File: config.mk
export PLATFORM = ihp-sg13g2
export DESIGN_NAME = trap_sequencer
export DESIGN_NICKNAME = d
export VERILOG_FILES = /design/src/rtl/riscv_defines.sv /design/src/rtl/trap_target.sv /design/src/rtl/trap_sequencer.sv
export SDC_FILE = /design/constraint.sdc
export NUM_CORES = 1
export LEC_CHECK = 0
export ABC_AREA = 1
export BUFFER_PORTS_ARGS = -buffer_cell sg13g2_buf_1
export CAP_MARGIN = 20
export CORE_ASPECT_RATIO = 0.5
export CORE_MARGIN = 25
export CORE_UTILIZATION = 30
export DETAILED_ROUTE_END_ITERATION = 7
export HOLD_SLACK_MARGIN = 0.12
export PLACE_DENSITY_LB_ADDON = 0.1
export SLEW_MARGIN = 10
export SYNTH_ARGS = -nofsm -noshare
export SYNTH_HDL_FRONTEND = slang
export SYNTH_SLANG_ARGS = --single-unit
File: constraint.sdc
create_clock -name clk -period 3.3 [get_ports clk]
set_clock_uncertainty 0.15 [all_clocks]
set_input_delay 0.66 -clock clk [delete_from_list [all_inputs] [get_ports clk]]
set_output_delay 0.66 -clock clk [all_outputs]
set_load 0.005 [all_outputs]
File: src/rtl/riscv_defines.sv
// Shared trap types, sequencer state encoding and machine-mode CSR addresses.
package riscv_defines;

  localparam int TRAP_XLEN = 32;

  typedef enum logic {
    TRAP_ENTER  = 1'b0,
    TRAP_RETURN = 1'b1
  } trap_mode_t;

  typedef enum logic [4:0] {
    CAUSE_INSN_MISALIGNED = 5'd0,
    CAUSE_INSN_FAULT      = 5'd1,
    CAUSE_ILLEGAL_INSN    = 5'd2,
    CAUSE_BREAKPOINT      = 5'd3,
    CAUSE_ECALL_M         = 5'd11
  } trap_cause_t;

  typedef struct packed {
    logic                 valid;
    trap_mode_t           mode;
    logic [TRAP_XLEN-1:0] cause;
    logic [TRAP_XLEN-1:0] pc;
    logic [TRAP_XLEN-1:0] tval;
  } trap_req_t;

  typedef enum logic [2:0] {
    IDLE      = 3'd0,
    W_MEPC    = 3'd1,
    W_MCAUSE  = 3'd2,
    W_MTVAL   = 3'd3,
    W_MSTATUS = 3'd4,
    REDIRECT  = 3'd5
  } trap_seq_state_t;

  localparam logic [11:0] CSR_MSTATUS = 12'h300;
  localparam logic [11:0] CSR_MTVEC   = 12'h305;
  localparam logic [11:0] CSR_MEPC    = 12'h341;
  localparam logic [11:0] CSR_MCAUSE  = 12'h342;
  localparam logic [11:0] CSR_MTVAL   = 12'h343;

endpackage

File: src/rtl/trap_target.sv
// Redirect target: mtvec direct/vectored entry for traps, aligned mepc for returns.
module trap_target #(
  parameter int XLEN = 32
) (
  input  logic            i_is_return,
  input  logic [XLEN-1:0] i_mtvec,
  input  logic [XLEN-1:0] i_mepc,
  input  logic [XLEN-1:0] i_cause,
  output logic [XLEN-1:0] o_target
);

  logic [XLEN-1:0] w_base;
  logic [XLEN-1:0] w_offset;
  logic            w_vectored;

  assign w_base     = i_mtvec & ~XLEN'(3);
  // Shifting drops the interrupt bit, giving 4*cause[XLEN-2:0] mod 2^XLEN.
  assign w_offset   = i_cause << 2;
  assign w_vectored = (i_mtvec[1:0] == 2'b01) && i_cause[XLEN-1];

  always_comb begin
    if (i_is_return) o_target = i_mepc & ~XLEN'(3);
    else if (w_vectored) o_target = w_base + w_offset;
    else o_target = w_base;
  end

endmodule

File: src/rtl/trap_sequencer.sv
// Sequences machine-mode trap entry/return: CSR writes one per cycle, then a PC redirect.
module trap_sequencer
  import riscv_defines::*;
#(
  parameter int XLEN = 32
) (
  input  logic            clk,
  input  logic            rst,
  input  trap_req_t       trap_req_m,
  output logic            trap_ready,
  input  logic [XLEN-1:0] mtvec,
  input  logic [XLEN-1:0] mepc,
  input  logic [XLEN-1:0] mstatus,
  output logic            csr_we,
  output logic [11:0]     csr_waddr,
  output logic [XLEN-1:0] csr_wdata,
  output logic            flush_all,
  output logic            redirect_valid,
  output logic [XLEN-1:0] redirect_pc
);

  trap_seq_state_t r_state;
  trap_mode_t      r_mode;
  logic [XLEN-1:0] r_cause;
  logic [XLEN-1:0] r_pc;
  logic [XLEN-1:0] r_tval;

  logic            w_idle;
  logic            w_accept;
  logic [XLEN-1:0] w_mstatus_new;
  logic [XLEN-1:0] w_target;

  assign w_idle   = (r_state == IDLE);
  assign w_accept = !rst && w_idle && trap_req_m.valid;

  // NOTE: sequential state uses non-blocking assignments so every register
  // samples pre-edge values; blocking here would create order-dependent races.
  always_ff @(posedge clk) begin
    // NOTE: only the control/capture registers need reset; all outputs are
    // gated by the state, so the captured data is cleared just for hygiene.
    if (rst) begin
      r_state <= IDLE;
      r_mode  <= TRAP_ENTER;
      r_cause <= '0;
      r_pc    <= '0;
      r_tval  <= '0;
    end else begin
      case (r_state)
        IDLE: begin
          if (trap_req_m.valid) begin
            r_mode  <= trap_req_m.mode;
            r_cause <= trap_req_m.cause;
            r_pc    <= trap_req_m.pc;
            r_tval  <= trap_req_m.tval;
            r_state <= (trap_req_m.mode == TRAP_RETURN) ? W_MSTATUS : W_MEPC;
          end
        end
        W_MEPC:    r_state <= W_MCAUSE;
        W_MCAUSE:  r_state <= W_MTVAL;
        W_MTVAL:   r_state <= W_MSTATUS;
        W_MSTATUS: r_state <= REDIRECT;
        default:   r_state <= IDLE;
      endcase
    end
  end

  always_comb begin
    w_mstatus_new        = mstatus;
    w_mstatus_new[12:11] = 2'b11;
    if (r_mode == TRAP_RETURN) begin
      w_mstatus_new[3] = mstatus[7];
      w_mstatus_new[7] = 1'b1;
    end else begin
      w_mstatus_new[7] = mstatus[3];
      w_mstatus_new[3] = 1'b0;
    end
  end

  // Target is evaluated from the live CSR inputs in the REDIRECT cycle.
  trap_target #(.XLEN(XLEN)) u_trap_target (
    .i_is_return (r_mode == TRAP_RETURN),
    .i_mtvec     (mtvec),
    .i_mepc      (mepc),
    .i_cause     (r_cause),
    .o_target    (w_target)
  );

  assign trap_ready = rst || w_idle;
  assign flush_all  = !rst && (w_accept || !w_idle);

  // NOTE: every output gets a default before the case so no latch is inferred.
  always_comb begin
    csr_we         = 1'b0;
    csr_waddr      = '0;
    csr_wdata      = '0;
    redirect_valid = 1'b0;
    redirect_pc    = '0;
    if (!rst) begin
      case (r_state)
        W_MEPC: begin
          csr_we    = 1'b1;
          csr_waddr = CSR_MEPC;
          csr_wdata = r_pc;
        end
        W_MCAUSE: begin
          csr_we    = 1'b1;
          csr_waddr = CSR_MCAUSE;
          csr_wdata = r_cause;
        end
        W_MTVAL: begin
          csr_we    = 1'b1;
          csr_waddr = CSR_MTVAL;
          csr_wdata = r_tval;
        end
        W_MSTATUS: begin
          csr_we    = 1'b1;
          csr_waddr = CSR_MSTATUS;
          csr_wdata = w_mstatus_new;
        end
        REDIRECT: begin
          redirect_valid = 1'b1;
          redirect_pc    = w_target;
        end
        default: ;
      endcase
    end
  end

endmodule

---- After elaboration in Yosys (flattened, before gate mapping) ----
Index checks and enable logic that the tools add are counted.
word-level totals
  register bits ........................... 100
  bits of input ports ..................... 196
  output and inout port bits .............. 80
operators by class
  add/subtract/negate cells ............... 1
  equal/unequal tests ..................... 7
  muxes and demuxes ....................... 17
  reduce and logical (&&, ||, !) cells .... 11
operator list
  kind                                                  number
  two-way mux 32 bit                                    5
  case mux 32 bit (4 select lines)                      1
  case mux 10 bit (4 select lines)                      1
  adder 32 bit                                          1
  case mux 3 bit (5 select lines)                       1
  two-way mux 10 bit                                    1
  equality test 3 x 2 -> 1 bit (second input constant)  2
  equality test 3 bit (second input constant)           2
  two-way mux 1 bit                                     6
  two-way mux 3 bit                                     2
  logical AND 1 bit                                     4
  OR reduction 4 bit                                    1
  equality test 3 x 1 -> 1 bit (second input constant)  1
  logical NOT 3 bit                                     1
  equality test 2 x 1 -> 1 bit (second input constant)  1
  logical NOT 1 bit                                     2
  logical OR 1 bit                                      2
  != test 2 bit (second input constant)                 1
  AND reduction 2 bit                                   1

---- Depth between registers and ports, before layout ----
Gate-level depths: netlist of run 1.
  depth after elaboration ................. 6
  depth in mapped cells ................... 32

---- Hierarchy ----
From an unflattened synthesis of run 1, not the netlist that was laid out.
unflattened totals
  cell total of the unflattened synthesis .. 1,216
  area, all modules ....................... 14,518.8 µm²
by module, submodules not included
  module          times used  cells an instance  area each (µm²)
  trap_sequencer  1           789                10,975.3
  trap_target     1           427                3,543.5

---- Least setup slack after synthesis of run 1 ----
No wires, ideal clock.
  path type ............................... input to output
  from .................................... input port mtvec[2]
  to ...................................... output port redirect_pc[30]
  arrival time ............................ 2.287 ns
  required time ........................... 2.490 ns
  slack ................................... 0.203 ns
  stages on the path ...................... 28
  path buffers ............................ 0
  cells stage by stage .................... nand2_2 > o21ai_1 > nand2_2 > nand2_2 > nand3b_1 > nand2b_2 > nand3_1 > nand2b_2 > nand3_1 > nand2_2 > nand2_2 > nand2_2 > nand2_2 > nand2_2 > nand3_1 > nand2_2 > nand2_2 > nand2_2 > nand2_2 > nand2_2 > nand2_2 > nand2_2 > nand2_2 > nand2_2 > nand2_2 > nand3_1 > nand3_1 > a21oi_2
on the way
  word-level cells in the longest chain between the ends .. 5
ends and longest elaborated chain
  what                line                  RTL
  start: declaration  trap_sequencer.sv:11  input logic [XLEN-1:0] mtvec,
  adder 32 bit        trap_target.sv:23     else if (w_vectored) o_target = w_base + w_offset;
  two-way mux 32 bit  trap_target.sv:23
  two-way mux 32 bit  trap_target.sv:22     if (i_is_return) o_target = i_mepc & ~XLEN'(3);
  two-way mux 32 bit  trap_sequencer.sv:99  case (r_state)
  two-way mux 32 bit  trap_sequencer.sv:98  if (!rst) begin
  end: declaration    trap_sequencer.sv:19  output logic [XLEN-1:0] redirect_pc
Every way passes these cells.

---- Final worst setup path of run 1 ----
  from .................................... input port mtvec[2]
  to ...................................... output port redirect_pc[31]
Same word-level chain as after synthesis.

==> metrics.md, run 1 <==
| Metric | Value |
|---|---|
| Status | `complete, but fails checks` |
| Failing checks | `max-fanout violations, negative setup slack` |
| DPL Wire Length | `34.8 mm` |
| Total power | `0.00393 W` |
| Maxcap violations | `0` |
| Post-CTS Hold Buffers | `0` |
| Slew @ Worst Pin | `0.442 ns` |
| Most common cell after layout, fill and taps aside | `buf_1` |
| Die area | `65400 um^2` |
| Worst Path Arrival | `2.59 ns` |
| First-pass GRT wire length | `58.1 mm` |
| PwrDens | `236 nW/um^2` |
| Max-slew headroom | `82.4%` |
| Placeable Area | `40100 um^2` |
| Max-fanout violation count | `1` |
| RSZ-0062 raised after global routing | `true` |
| Gpl congestion | `0.522` |
| CP peak stage delay | `0.16 ns` |
| PortBufs | `262` |
| Critical path peak fanout | `3` |
| Crit end category | `primary output` |
| CP max-delay cell | `o21ai_1` |
| Initial antenna violation count | `0` |
| Boundary Pins | `276` |
| Die W | `337 um` |
| R2R Path Start | `r_state[1]` |
| Clk sinks | `100` |
| Reg2reg end | `r_tval[18]` |
| Final Hold Viols | `0` |
| Largest net degree at the start of global routing | `17` |
| CTS tree | `built` |
| Critical path class | `primary input to primary output` |
| Antenna cells | `0` |
| Final net count | `1655` |
| Setup violators final | `5` |
| Die Span Y | `194 um` |
| Final ANT Viol Nets | `0` |
| Final setup TNS | `-0.303 ns` |
| Slew Viols, Final | `0` |
| WL/cell | `27.4 um` |
| Flop2flop setup slack | `1.47 ns` |
| Yosys warns | `1` |
| Row cnt | `37` |
| Max Clock Freq | `294 MHz` |
| Avg Cell Area, Syn | `12.4 um^2` |
| Cell total after placement | `1413` |
| Worst EP required | `2.49 ns` |
| Clock Latency Late Sink | `0.22 ns` |
| Cell Area, Synth | `12400 um^2` |
| First drt pass iteration count | `4` |
| IR drop worst, VDD | `0.00690 V` |
| CTS H-tree depth | `4` |
| Initial detailed-routing violation count | `408` |
| Tmin final | `3.40 ns` |
| Worst-path clk slew | `0.03 ns` |
| Area Growth Syn to Fin | `34.2%` |
| Grt total ovfl | `0` |
| Vias in the first global route | `7985` |
| Tapcells inserted | `0` |
| Vias per Instance | `5.23` |
| Initial Util | `30.9%` |
| Commonest non-fill, non-tap cells in the layout | `buf_1 (389), a21oi_1 (207), inv_1 (173), o21ai_1 (147)` |
| Fin crit share | `103%` |
| Seq/Total Area, Yosys | `39.5%` |
| Distinct cells, synth | `31` |
| Cells after Synth | `996` |
| Final Worst Setup Slack | `-0.0966 ns` |
| End of the worst hold path | `r_pc[12]` |
| CTS Buf Count | `17` |
| R2r worst-path depth | `7` |
| Worst hold path depth | `2` |
| Clock Path Buffers | `2` |
| Hold crit path type | `flip-flop to flip-flop` |
| Min Hold Slack | `0.135 ns` |
| Hold path startpoint | `r_pc[12]` |
| Crit-path most repeated cell | `nand2_2` |
| Seq cells post-synth | `100` |
| DR DRC count | `0` |
| Root buffer cell | `buf_16` |
| LEAKAGE | `1520 nW` |
| Vias | `7690` |
| Post-Route WL | `40.3 mm` |
| Dpl ws | `-0.116 ns` |
| Final cell count without fillers | `1469` |
| Startpoint types | `primary input` |
| Share of cells above drive strength 1 | `6.67%` |
| Global Route Usage Sum | `7.97%` |
| Fillers | `2682` |
[power by group]
| group | internal [W] | total (W) | switching, W |
|---|---|---|---|
| registers | 0.00189 | 0.00198 | 0.0000966 |
| clock network | 0.000754 | 0.00113 | 0.000379 |
| logic | 0.000301 | 0.000813 | 0.000512 |
| total | 0.00294 | 0.00393 | 0.000987 |
[synthesized netlist by cell type, drive strengths merged]
cell | count | share of area (%)
a22oi | 58 | 5.1
o21ai | 147 | 11
inv | 163 | 7.2
buf | 75 | 4.5
xnor2 | 9 | 1.1
nand3 | 15 | 1.1
nor3 | 5 | 0.37
nand2b | 11 | 0.89
xor2 | 4 | 0.47
nand4 | 1 | 0.088
and2 | 3 | 0.22
nand2 | 103 | 7.1
a21o | 2 | 0.20
nor4 | 1 | 0.088
nor2 | 66 | 3.9
nor2b | 5 | 0.40
tiehi | 1 | 0.059
dfrbpq | 100 | 40
nand3b | 2 | 0.20
a21oi | 218 | 16
a221oi | 6 | 0.70
tielo | 1 | 0.059
[timing repair]
action / CTS / global route
endpoints found under the setup margin: 7 / 13
pin swaps: 7 / 9
resized for setup: 18 / 20
setup buffers: 30 / 4
endpoints found under the hold margin: 0 / 0
[area by class of cell]
type / instances / area [um^2] / area share (%)
multi-input combinational: 656 / 6100 / 36.7
clock buffer: 17 / 771 / 4.64
clock inverter: 12 / 65.3 / 0.393
timing repair buffer: 412 / 3110 / 18.7
sequential: 100 / 4900 / 29.5
inverter: 163 / 894 / 5.38
tie: 109 / 791 / 4.76
[worst max-delay path, delay by kind of cell]
family                 cells  cell delay, ns
AOI/OAI and AO/OA          1            0.16
buffers and inverters      2            0.13
and+or+nand+nor           30            1.67
[sequential cells by signal, indices dropped and copies added (netlist names)]
signal and count:
r_tval 32, r_mode 1, r_pc 32, r_cause 32, r_state 3
[worst max path at each step]
stage,start,to,slack [ns],cells past startpoint
final,mtvec[2],redirect_pc[31],-0.1,33
after global routing,mtvec[2],redirect_pc[7],-0.31,26
after CTS,mtvec[2],redirect_pc[31],-0.07,34
after detailed placement,mtvec[2],redirect_pc[30],-0.12,30
after global placement,mtvec[2],redirect_pc[30],-0.11,30
after floorplan,mtvec[2],redirect_pc[30],0.20,28
[per-layer routing]
layer	GRT usage [%]	vias up	wire, um
Metal5	0	-	0
Metal4	0	0	510
Metal3	12.6	95	17100
Metal2	20.1	3368	22700
Metal1	-	4227	-
[cell families (layout without fill, tap and decap cells)]
| group | Yosys count | after routing | share of synthesized area [%] |
|---|---|---|---|
| AO/OA/AOI/OAI | 431 | 431 | 32.7 |
| XOR/XNOR | 13 | 13 | 1.52 |
| buffers and inverters | 238 | 604 | 11.7 |
| flip-flops | 100 | 100 | 39.5 |
| other | 2 | 109 | 0.117 |
| AND/OR/NAND/NOR | 212 | 212 | 14.4 |
[metrics by stage]
stage	cell area (um^2)	util, %
after floorplan	13200	-
after global placement	15400	38.4
after detailed placement	15400	38.4
after CTS	16600	41.3
after global routing	16600	41.4
final	16600	41.4
Power figures use the tool's default switching activity.
==> inputs of run 2 (changes only) <==
--- a/config.mk
+++ b/config.mk
@@ -14,7 +14,7 @@
 export DETAILED_ROUTE_END_ITERATION = 7
 export HOLD_SLACK_MARGIN = 0.12
 export PLACE_DENSITY_LB_ADDON = 0.1
-export SLEW_MARGIN = 10
+export SLEW_MARGIN = 25
 export SYNTH_ARGS = -nofsm -noshare
 export SYNTH_HDL_FRONTEND = slang
 export SYNTH_SLANG_ARGS = --single-unit
==> constraint.sdc (replaced) <==
create_clock -name clk -period 4.4 [get_ports clk]
set_clock_uncertainty 0.15 [all_clocks]
set_input_delay 0.88 -clock clk [delete_from_list [all_inputs] [get_ports clk]]
set_output_delay 0.88 -clock clk [all_outputs]
set_load 0.005 [all_outputs]
==> metrics.md, run 2 (same netlist as run 1, synthesis figures left out) <==
| Metric | Value |
|---|---|
| Die area | `65400 um^2` |
| Comb power frac | `19.3%` |
| Crit path launch | `mtvec[2]` |
| Total power | `0.00289 W` |
| Final Hold Viols | `0` |
| DRT Metal2 WL | `22.0 mm` |
| LEAKAGE | `1550 nW` |
| Dpl cell area | `15200 um^2` |
| Gpl congestion | `0.525` |
| Area Growth Syn to Fin | `29.1%` |
| Most common cell after layout, fill and taps aside | `buf_1` |
| Die Span Y | `194 um` |
| Vias per Instance | `5.28` |
| Global Route Usage Sum | `7.84%` |
| Top Registers | `r_cause x32, r_pc x32, r_tval x32` |
| Post-layout util | `39.9%` |
| Switching part of the total | `24.9%` |
| CTS Buf Count | `17` |
| Setup violators final | `0` |
| Clock network fraction of total power | `29.4%` |
| CTS tree | `built` |
| CP max-delay cell | `o21ai_1` |
| Worst EP required | `3.37 ns` |
| Vias in the first global route | `7791` |
| Clock Latency Late Sink | `0.22 ns` |
| Critical path peak fanout | `4` |
| Final setup TNS | `0 ns` |
| Antenna cells | `0` |
| Metal4 usage | `0%` |
| Failing checks | `max-fanout violations` |
| R2R Path Start | `r_state[1]` |
| IR drop worst, VDD | `0.00275 V` |
| Status | `complete, but fails checks` |
| Worst-path clk slew | `0.03 ns` |
| PwrDens | `181 nW/um^2` |
| Post-CTS Hold Buffers | `0` |
| WL Metal3 | `16.8 mm` |
| Internal | `0.00217 W` |
| Boundary Pins | `276` |
| PortBufs | `262` |
| Row cnt | `37` |
| Largest net degree at the start of global routing | `17` |
| DR DRC count | `0` |
| First-pass GRT wire length | `56.9 mm` |
| Initial antenna violation count | `0` |
| Max-slew headroom | `84.1%` |
| Final instance area | `16000 um^2` |
| Post_cts resized | `0` |
| Reg2reg end | `r_tval[10]` |
| Grt Metal3 use | `12.5%` |
| Grt total ovfl | `0` |
| WP buf/inv | `2` |
| GRT Max-Usage Layer | `Metal2` |
| Slew Viols, Final | `0` |
| Post-Route WL | `39.4 mm` |
| Fin crit share | `90.6%` |
| Cell total after placement | `1379` |
| Initial detailed-routing violation count | `356` |
| Share of cells above drive strength 1 | `4.40%` |
| Flop2flop setup slack | `2.35 ns` |
| Final cell count without fillers | `1408` |
| Hold path startpoint | `r_pc[6]` |
| Vias | `7433` |
| Initial Util | `30.9%` |
| Placeable Area | `40100 um^2` |
| Max Clock Freq | `251 MHz` |
| Critical path class | `primary input to primary output` |
| Root buffer cell | `buf_16` |
| CP peak stage delay | `0.19 ns` |
| RSZ-0062 raised after global routing | `false` |
| Clock Path Buffers | `2` |
| Hold crit path type | `flip-flop to flip-flop` |
| WL/cell | `28.0 um` |
| CTS H-tree depth | `4` |
| Die W | `337 um` |
| Psw | `0.000720 W` |
| Commonest non-fill, non-tap cells in the layout | `buf_1 (351), a21oi_1 (217), inv_1 (173), o21ai_1 (147)` |
| Clk sinks | `100` |
| Worst Path Arrival | `2.96 ns` |
| Worst hold path depth | `2` |
| Max-fanout violation count | `1` |
| Crit end category | `primary output` |
| Top cell family by delay on the critical path | `simple AND/OR/NAND/NOR gates` |
| Final net count | `1594` |
| Final ANT Viol Nets | `0` |
| First drt pass iteration count | `4` |
| Metal2 Usage GRT | `19.7%` |
| DPL Wire Length | `34.6 mm` |
| End of the worst hold path | `r_pc[6]` |
| Flop pwr share | `51.3%` |
| Setup bufs post-CTS | `0` |
| Metal4 WL | `707 um` |
| Maxcap violations | `0` |
| Tapcells inserted | `0` |
| Tmin final | `3.99 ns` |
| Slew @ Worst Pin | `0.399 ns` |
| R2r worst-path depth | `9` |
| Crit-path most repeated cell | `nand2_2` |
| Startpoint types | `primary input` |
-- run 2: cell count changes in the layout (fill, tap and decap cells not counted), moves of 2 or more --
cell,change
a21oi_2,-10
a21oi_1,+10
nand2_1,+2
buf_8,-3
buf_1,-38
nand2_2,-2
buf_2,-19
-- run 2: worst max path at each step --
stage                                 end  slack, ns  cells past startpoint
after CTS                 redirect_pc[30]       0.38                     30
after detailed placement  redirect_pc[30]       0.38                     30
after global placement    redirect_pc[30]       0.41                     30
after global routing      redirect_pc[31]       0.12                     33
final                     redirect_pc[31]       0.41                     33
after floorplan           redirect_pc[30]       0.86                     28
-- run 2: power groups by stage --
stage	clock network (W)	registers [W]	logic, W
2_1_floorplan	0	0.00146	0.000377
3_3_place_gp	0	0.00150	0.000552
3_5_place_dp	0	0.00150	0.000559
4_1_cts	0.000867	0.00149	0.000562
5_1_grt	0.000905	0.00150	0.000643
6_report	0.000851	0.00148	0.000558
-- run 2: tightest hold or removal path, delay by kind of cell (launching register included) --
kind / cells / cell delay (ns)
buffers and inverters: 1 / 0.03
AO/OA/AOI/OAI: 1 / 0.05
flip-flops: 1 / 0.17
-- run 2: per-stage QoR --
| step | setup WS (ns) | hold WS (ns) |
|---|---|---|
| 3_5_place_dp | 0.381 | 0.129 |
| 4_1_cts | 0.375 | 0.137 |
| 3_3_place_gp | 0.406 | 0.125 |
| 6_report | 0.414 | 0.134 |
| 2_1_floorplan | 0.863 | 0.116 |
| 5_1_grt | 0.124 | 0.153 |
-- run 2: cell type report --
class                      instances  area (um^2)
inverter                         163          894
fill                            2734        24100
clock buffer                      17          771
tie                              109          791
clock inverter                    12         65.3
multi-input combinational        656         6030
sequential                       100         4900
timing repair buffer             351         2550
-- run 2: per-layer routing --
layer,share of wire (%),up-vias
Metal2,56,3229
Metal1,-,4110
Metal4,1.8,0
Metal5,0,-
Metal3,43,94
==> inputs of run 3 (changes only) <==
--- a/config.mk
+++ b/config.mk
@@ -5,7 +5,7 @@
 export SDC_FILE = /design/constraint.sdc
 export NUM_CORES = 1
 export LEC_CHECK = 0
-export ABC_AREA = 1
+export ABC_CLOCK_PERIOD_IN_PS = 4400
 export BUFFER_PORTS_ARGS = -buffer_cell sg13g2_buf_1
 export CAP_MARGIN = 20
 export CORE_ASPECT_RATIO = 0.5
==> metrics.md, run 3 <==
| Metric | Value |
|---|---|
| Synth top area share | `35.5%` |
| Distinct cells, synth | `36` |
| Final net count | `1641` |
| WL/cell | `29.8 um` |
| Critical path peak fanout | `6` |
| Hold path startpoint | `r_pc[13]` |
| LEAKAGE | `1770 nW` |
| Die Span Y | `202 um` |
| CTS Buf Count | `17` |
| Die W | `353 um` |
| Cell Area, Synth | `13800 um^2` |
| Synth area leaders | `dfrbpq_1 (35%), nand2_1 (13%), a21oi_1 (12%)` |
| Fin crit share | `91.8%` |
| DPL Wire Length | `37.4 mm` |
| Yosys top cell by area | `dfrbpq_1` |
| Fillers | `3010` |
| Commonest cells in the netlist | `nand2_1 (242), a21oi_1 (178), buf_1 (100), dfrbpq_1 (100), nor2_1 (84)` |
| Seq cells post-synth | `100` |
| Final Hold Viols | `0` |
| IR drop worst, VDD | `0.00478 V` |
| Worst Path Arrival | `3.01 ns` |
| Top cell family by delay on the critical path | `compound AO/OA/AOI/OAI gates` |
| Min Hold Slack | `0.146 ns` |
| CP peak stage delay | `0.42 ns` |
| Setup violators final | `0` |
| Vias in the first global route | `8515` |
| Largest net degree at the start of global routing | `17` |
| Status | `complete, but fails checks` |
| Count leader, synth | `nand2_1` |
| Max Clock Freq | `248 MHz` |
| Clk sinks | `100` |
| R2R Path Start | `r_state[1]` |
| Hold crit path type | `flip-flop to flip-flop` |
| Boundary Pins | `276` |
| Crit end category | `primary output` |
| First drt pass iteration count | `4` |
| Flop2flop setup slack | `2.30 ns` |
| Worst EP required | `3.37 ns` |
| CP max-delay cell | `a221oi_1` |
| Yosys warns | `1` |
| Slew Viols, Final | `0` |
| First-pass GRT wire length | `63.8 mm` |
| Row cnt | `39` |
| Startpoint types | `primary input` |
| Most common cell after layout, fill and taps aside | `buf_1` |
| Seq/Total Area, Yosys | `35.5%` |
| Initial detailed-routing violation count | `388` |
| Avg Cell Area, Syn | `12.7 um^2` |
| Worst path cell trace | `buf_1 > a22oi_1 > o21ai_1 > a221oi_1 > nor3_2 > or3_1 > a21oi_2 > a221oi_1 > o21ai_1 > a21oi_1 > or4_1 > and4_1 > buf_1` |
| Setup bufs post-CTS | `0` |
| Grt total ovfl | `0` |
| Post_cts resized | `0` |
| WP buf/inv | `2` |
| Final setup TNS | `0 ns` |
| Die area | `71300 um^2` |
| Share of cells above drive strength 1 | `1.92%` |
| Slew @ Worst Pin | `0.461 ns` |
| Clock Path Buffers | `2` |
| Cells after Synth | `1085` |
| Antenna cells | `0` |
| Tapcells inserted | `0` |
| Maxcap violations | `0` |
| Gpl congestion | `0.581` |
| Initial antenna violation count | `0` |
| Failing checks | `max-fanout violations` |
| CTS tree | `built` |
| DR DRC count | `0` |
| Post-Route WL | `43.4 mm` |
| Max-fanout violation count | `1` |
| PortBufs | `262` |
| Synth Flop Type | `dfrbpq_1` |
| Root buffer cell | `buf_16` |
| Crit path launch | `mtvec[3]` |
| Placeable Area | `44700 um^2` |
| Final ANT Viol Nets | `0` |
| Tmin final | `4.04 ns` |
| Post-CTS Hold Buffers | `0` |
| Critical path class | `primary input to primary output` |
| Vias | `8062` |
| Max-slew headroom | `81.6%` |
| PwrDens | `156 nW/um^2` |
| Area Growth Syn to Fin | `22.7%` |
| CTS H-tree depth | `4` |
| RSZ-0062 raised after global routing | `false` |
| Vias per Instance | `5.54` |
| Worst-path clk slew | `0.03 ns` |
| Total power | `0.00264 W` |
| Clock Latency Late Sink | `0.22 ns` |
| Commonest non-fill, non-tap cells in the layout | `buf_1 (354), nand2_1 (242), a21oi_1 (178), dfrbpq_1 (100), tiehi (100)` |
| Initial Util | `30.9%` |
| Global Route Usage Sum | `7.81%` |
| Top Registers | `r_cause x32, r_pc x32, r_tval x32` |
| Post-layout util | `37.9%` |
[run 3: changes by cell type in the layout (fill, tap and decap cells not counted), sizes merged, moves of 19 or more]
cell	change
nand2	+139
inv	-129
o21ai	-97
a21oi	-36
xnor2	+32
nor2	+19
[run 3: area by class of cell]
cell class | count | area, um^2 | share of cell area (%)
tie cells | 109 | 791 | 4.67
clock buffers | 17 | 771 | 4.55
clock inverters | 12 | 65.3 | 0.386
repair buffers | 354 | 2570 | 15.2
inverters | 34 | 185 | 1.09
flip-flops and latches | 100 | 4900 | 28.9
multi-input cells | 829 | 7660 | 45.2
[run 3: worst paths after layout]
check,to,depth (start not counted)
min,r_pc[13],2
min reg2reg,r_pc[13],2
max,redirect_pc[27],13
max reg2reg,r_cause[5],9
[run 3: through the flow]
| stage | cell area (um^2) | std cells | worst slack, ns |
|---|---|---|---|
| after CTS | 16900 | 1455 | 0.355 |
| after detailed placement | 16100 | 1426 | 0.364 |
| final | 16900 | 1455 | 0.360 |
| after floorplan | 14600 | 1192 | 1.01 |
| after global placement | 16100 | 1426 | 0.400 |
| after global routing | 16900 | 1455 | 0.165 |
[run 3: cell families after synthesis]
logic type / share of synthesized area, %
AOI/OAI and AO/OA: 23.2
DFF: 35.5
and+or+nand+nor: 26.6
xor gates and xnor gates: 5.15
buffers and inverters: 8.94
muxes: 0.526
other: 0.105
[run 3: metal layers]
layer	track usage, %	up-vias	wire [um]
Metal1	-	4361	-
Metal3	12.6	126	19000
Metal5	0	-	0
Metal2	19.2	3575	23600
Metal4	0.0293	0	781
[run 3: power breakdown]
part           switching, W  internal, W
clock              0.000280     0.000566
combinational      0.000262     0.000155
sequential        0.0000489      0.00133
[run 3: worst register-to-register path, delay by kind of cell (launching register included)]
kind                   cells  stage delay, ns
AO/OA/AOI/OAI              1            0.08
AND/OR/NAND/NOR            3            0.52
flip-flops                 1            0.18
buffers and inverters      5            1.03
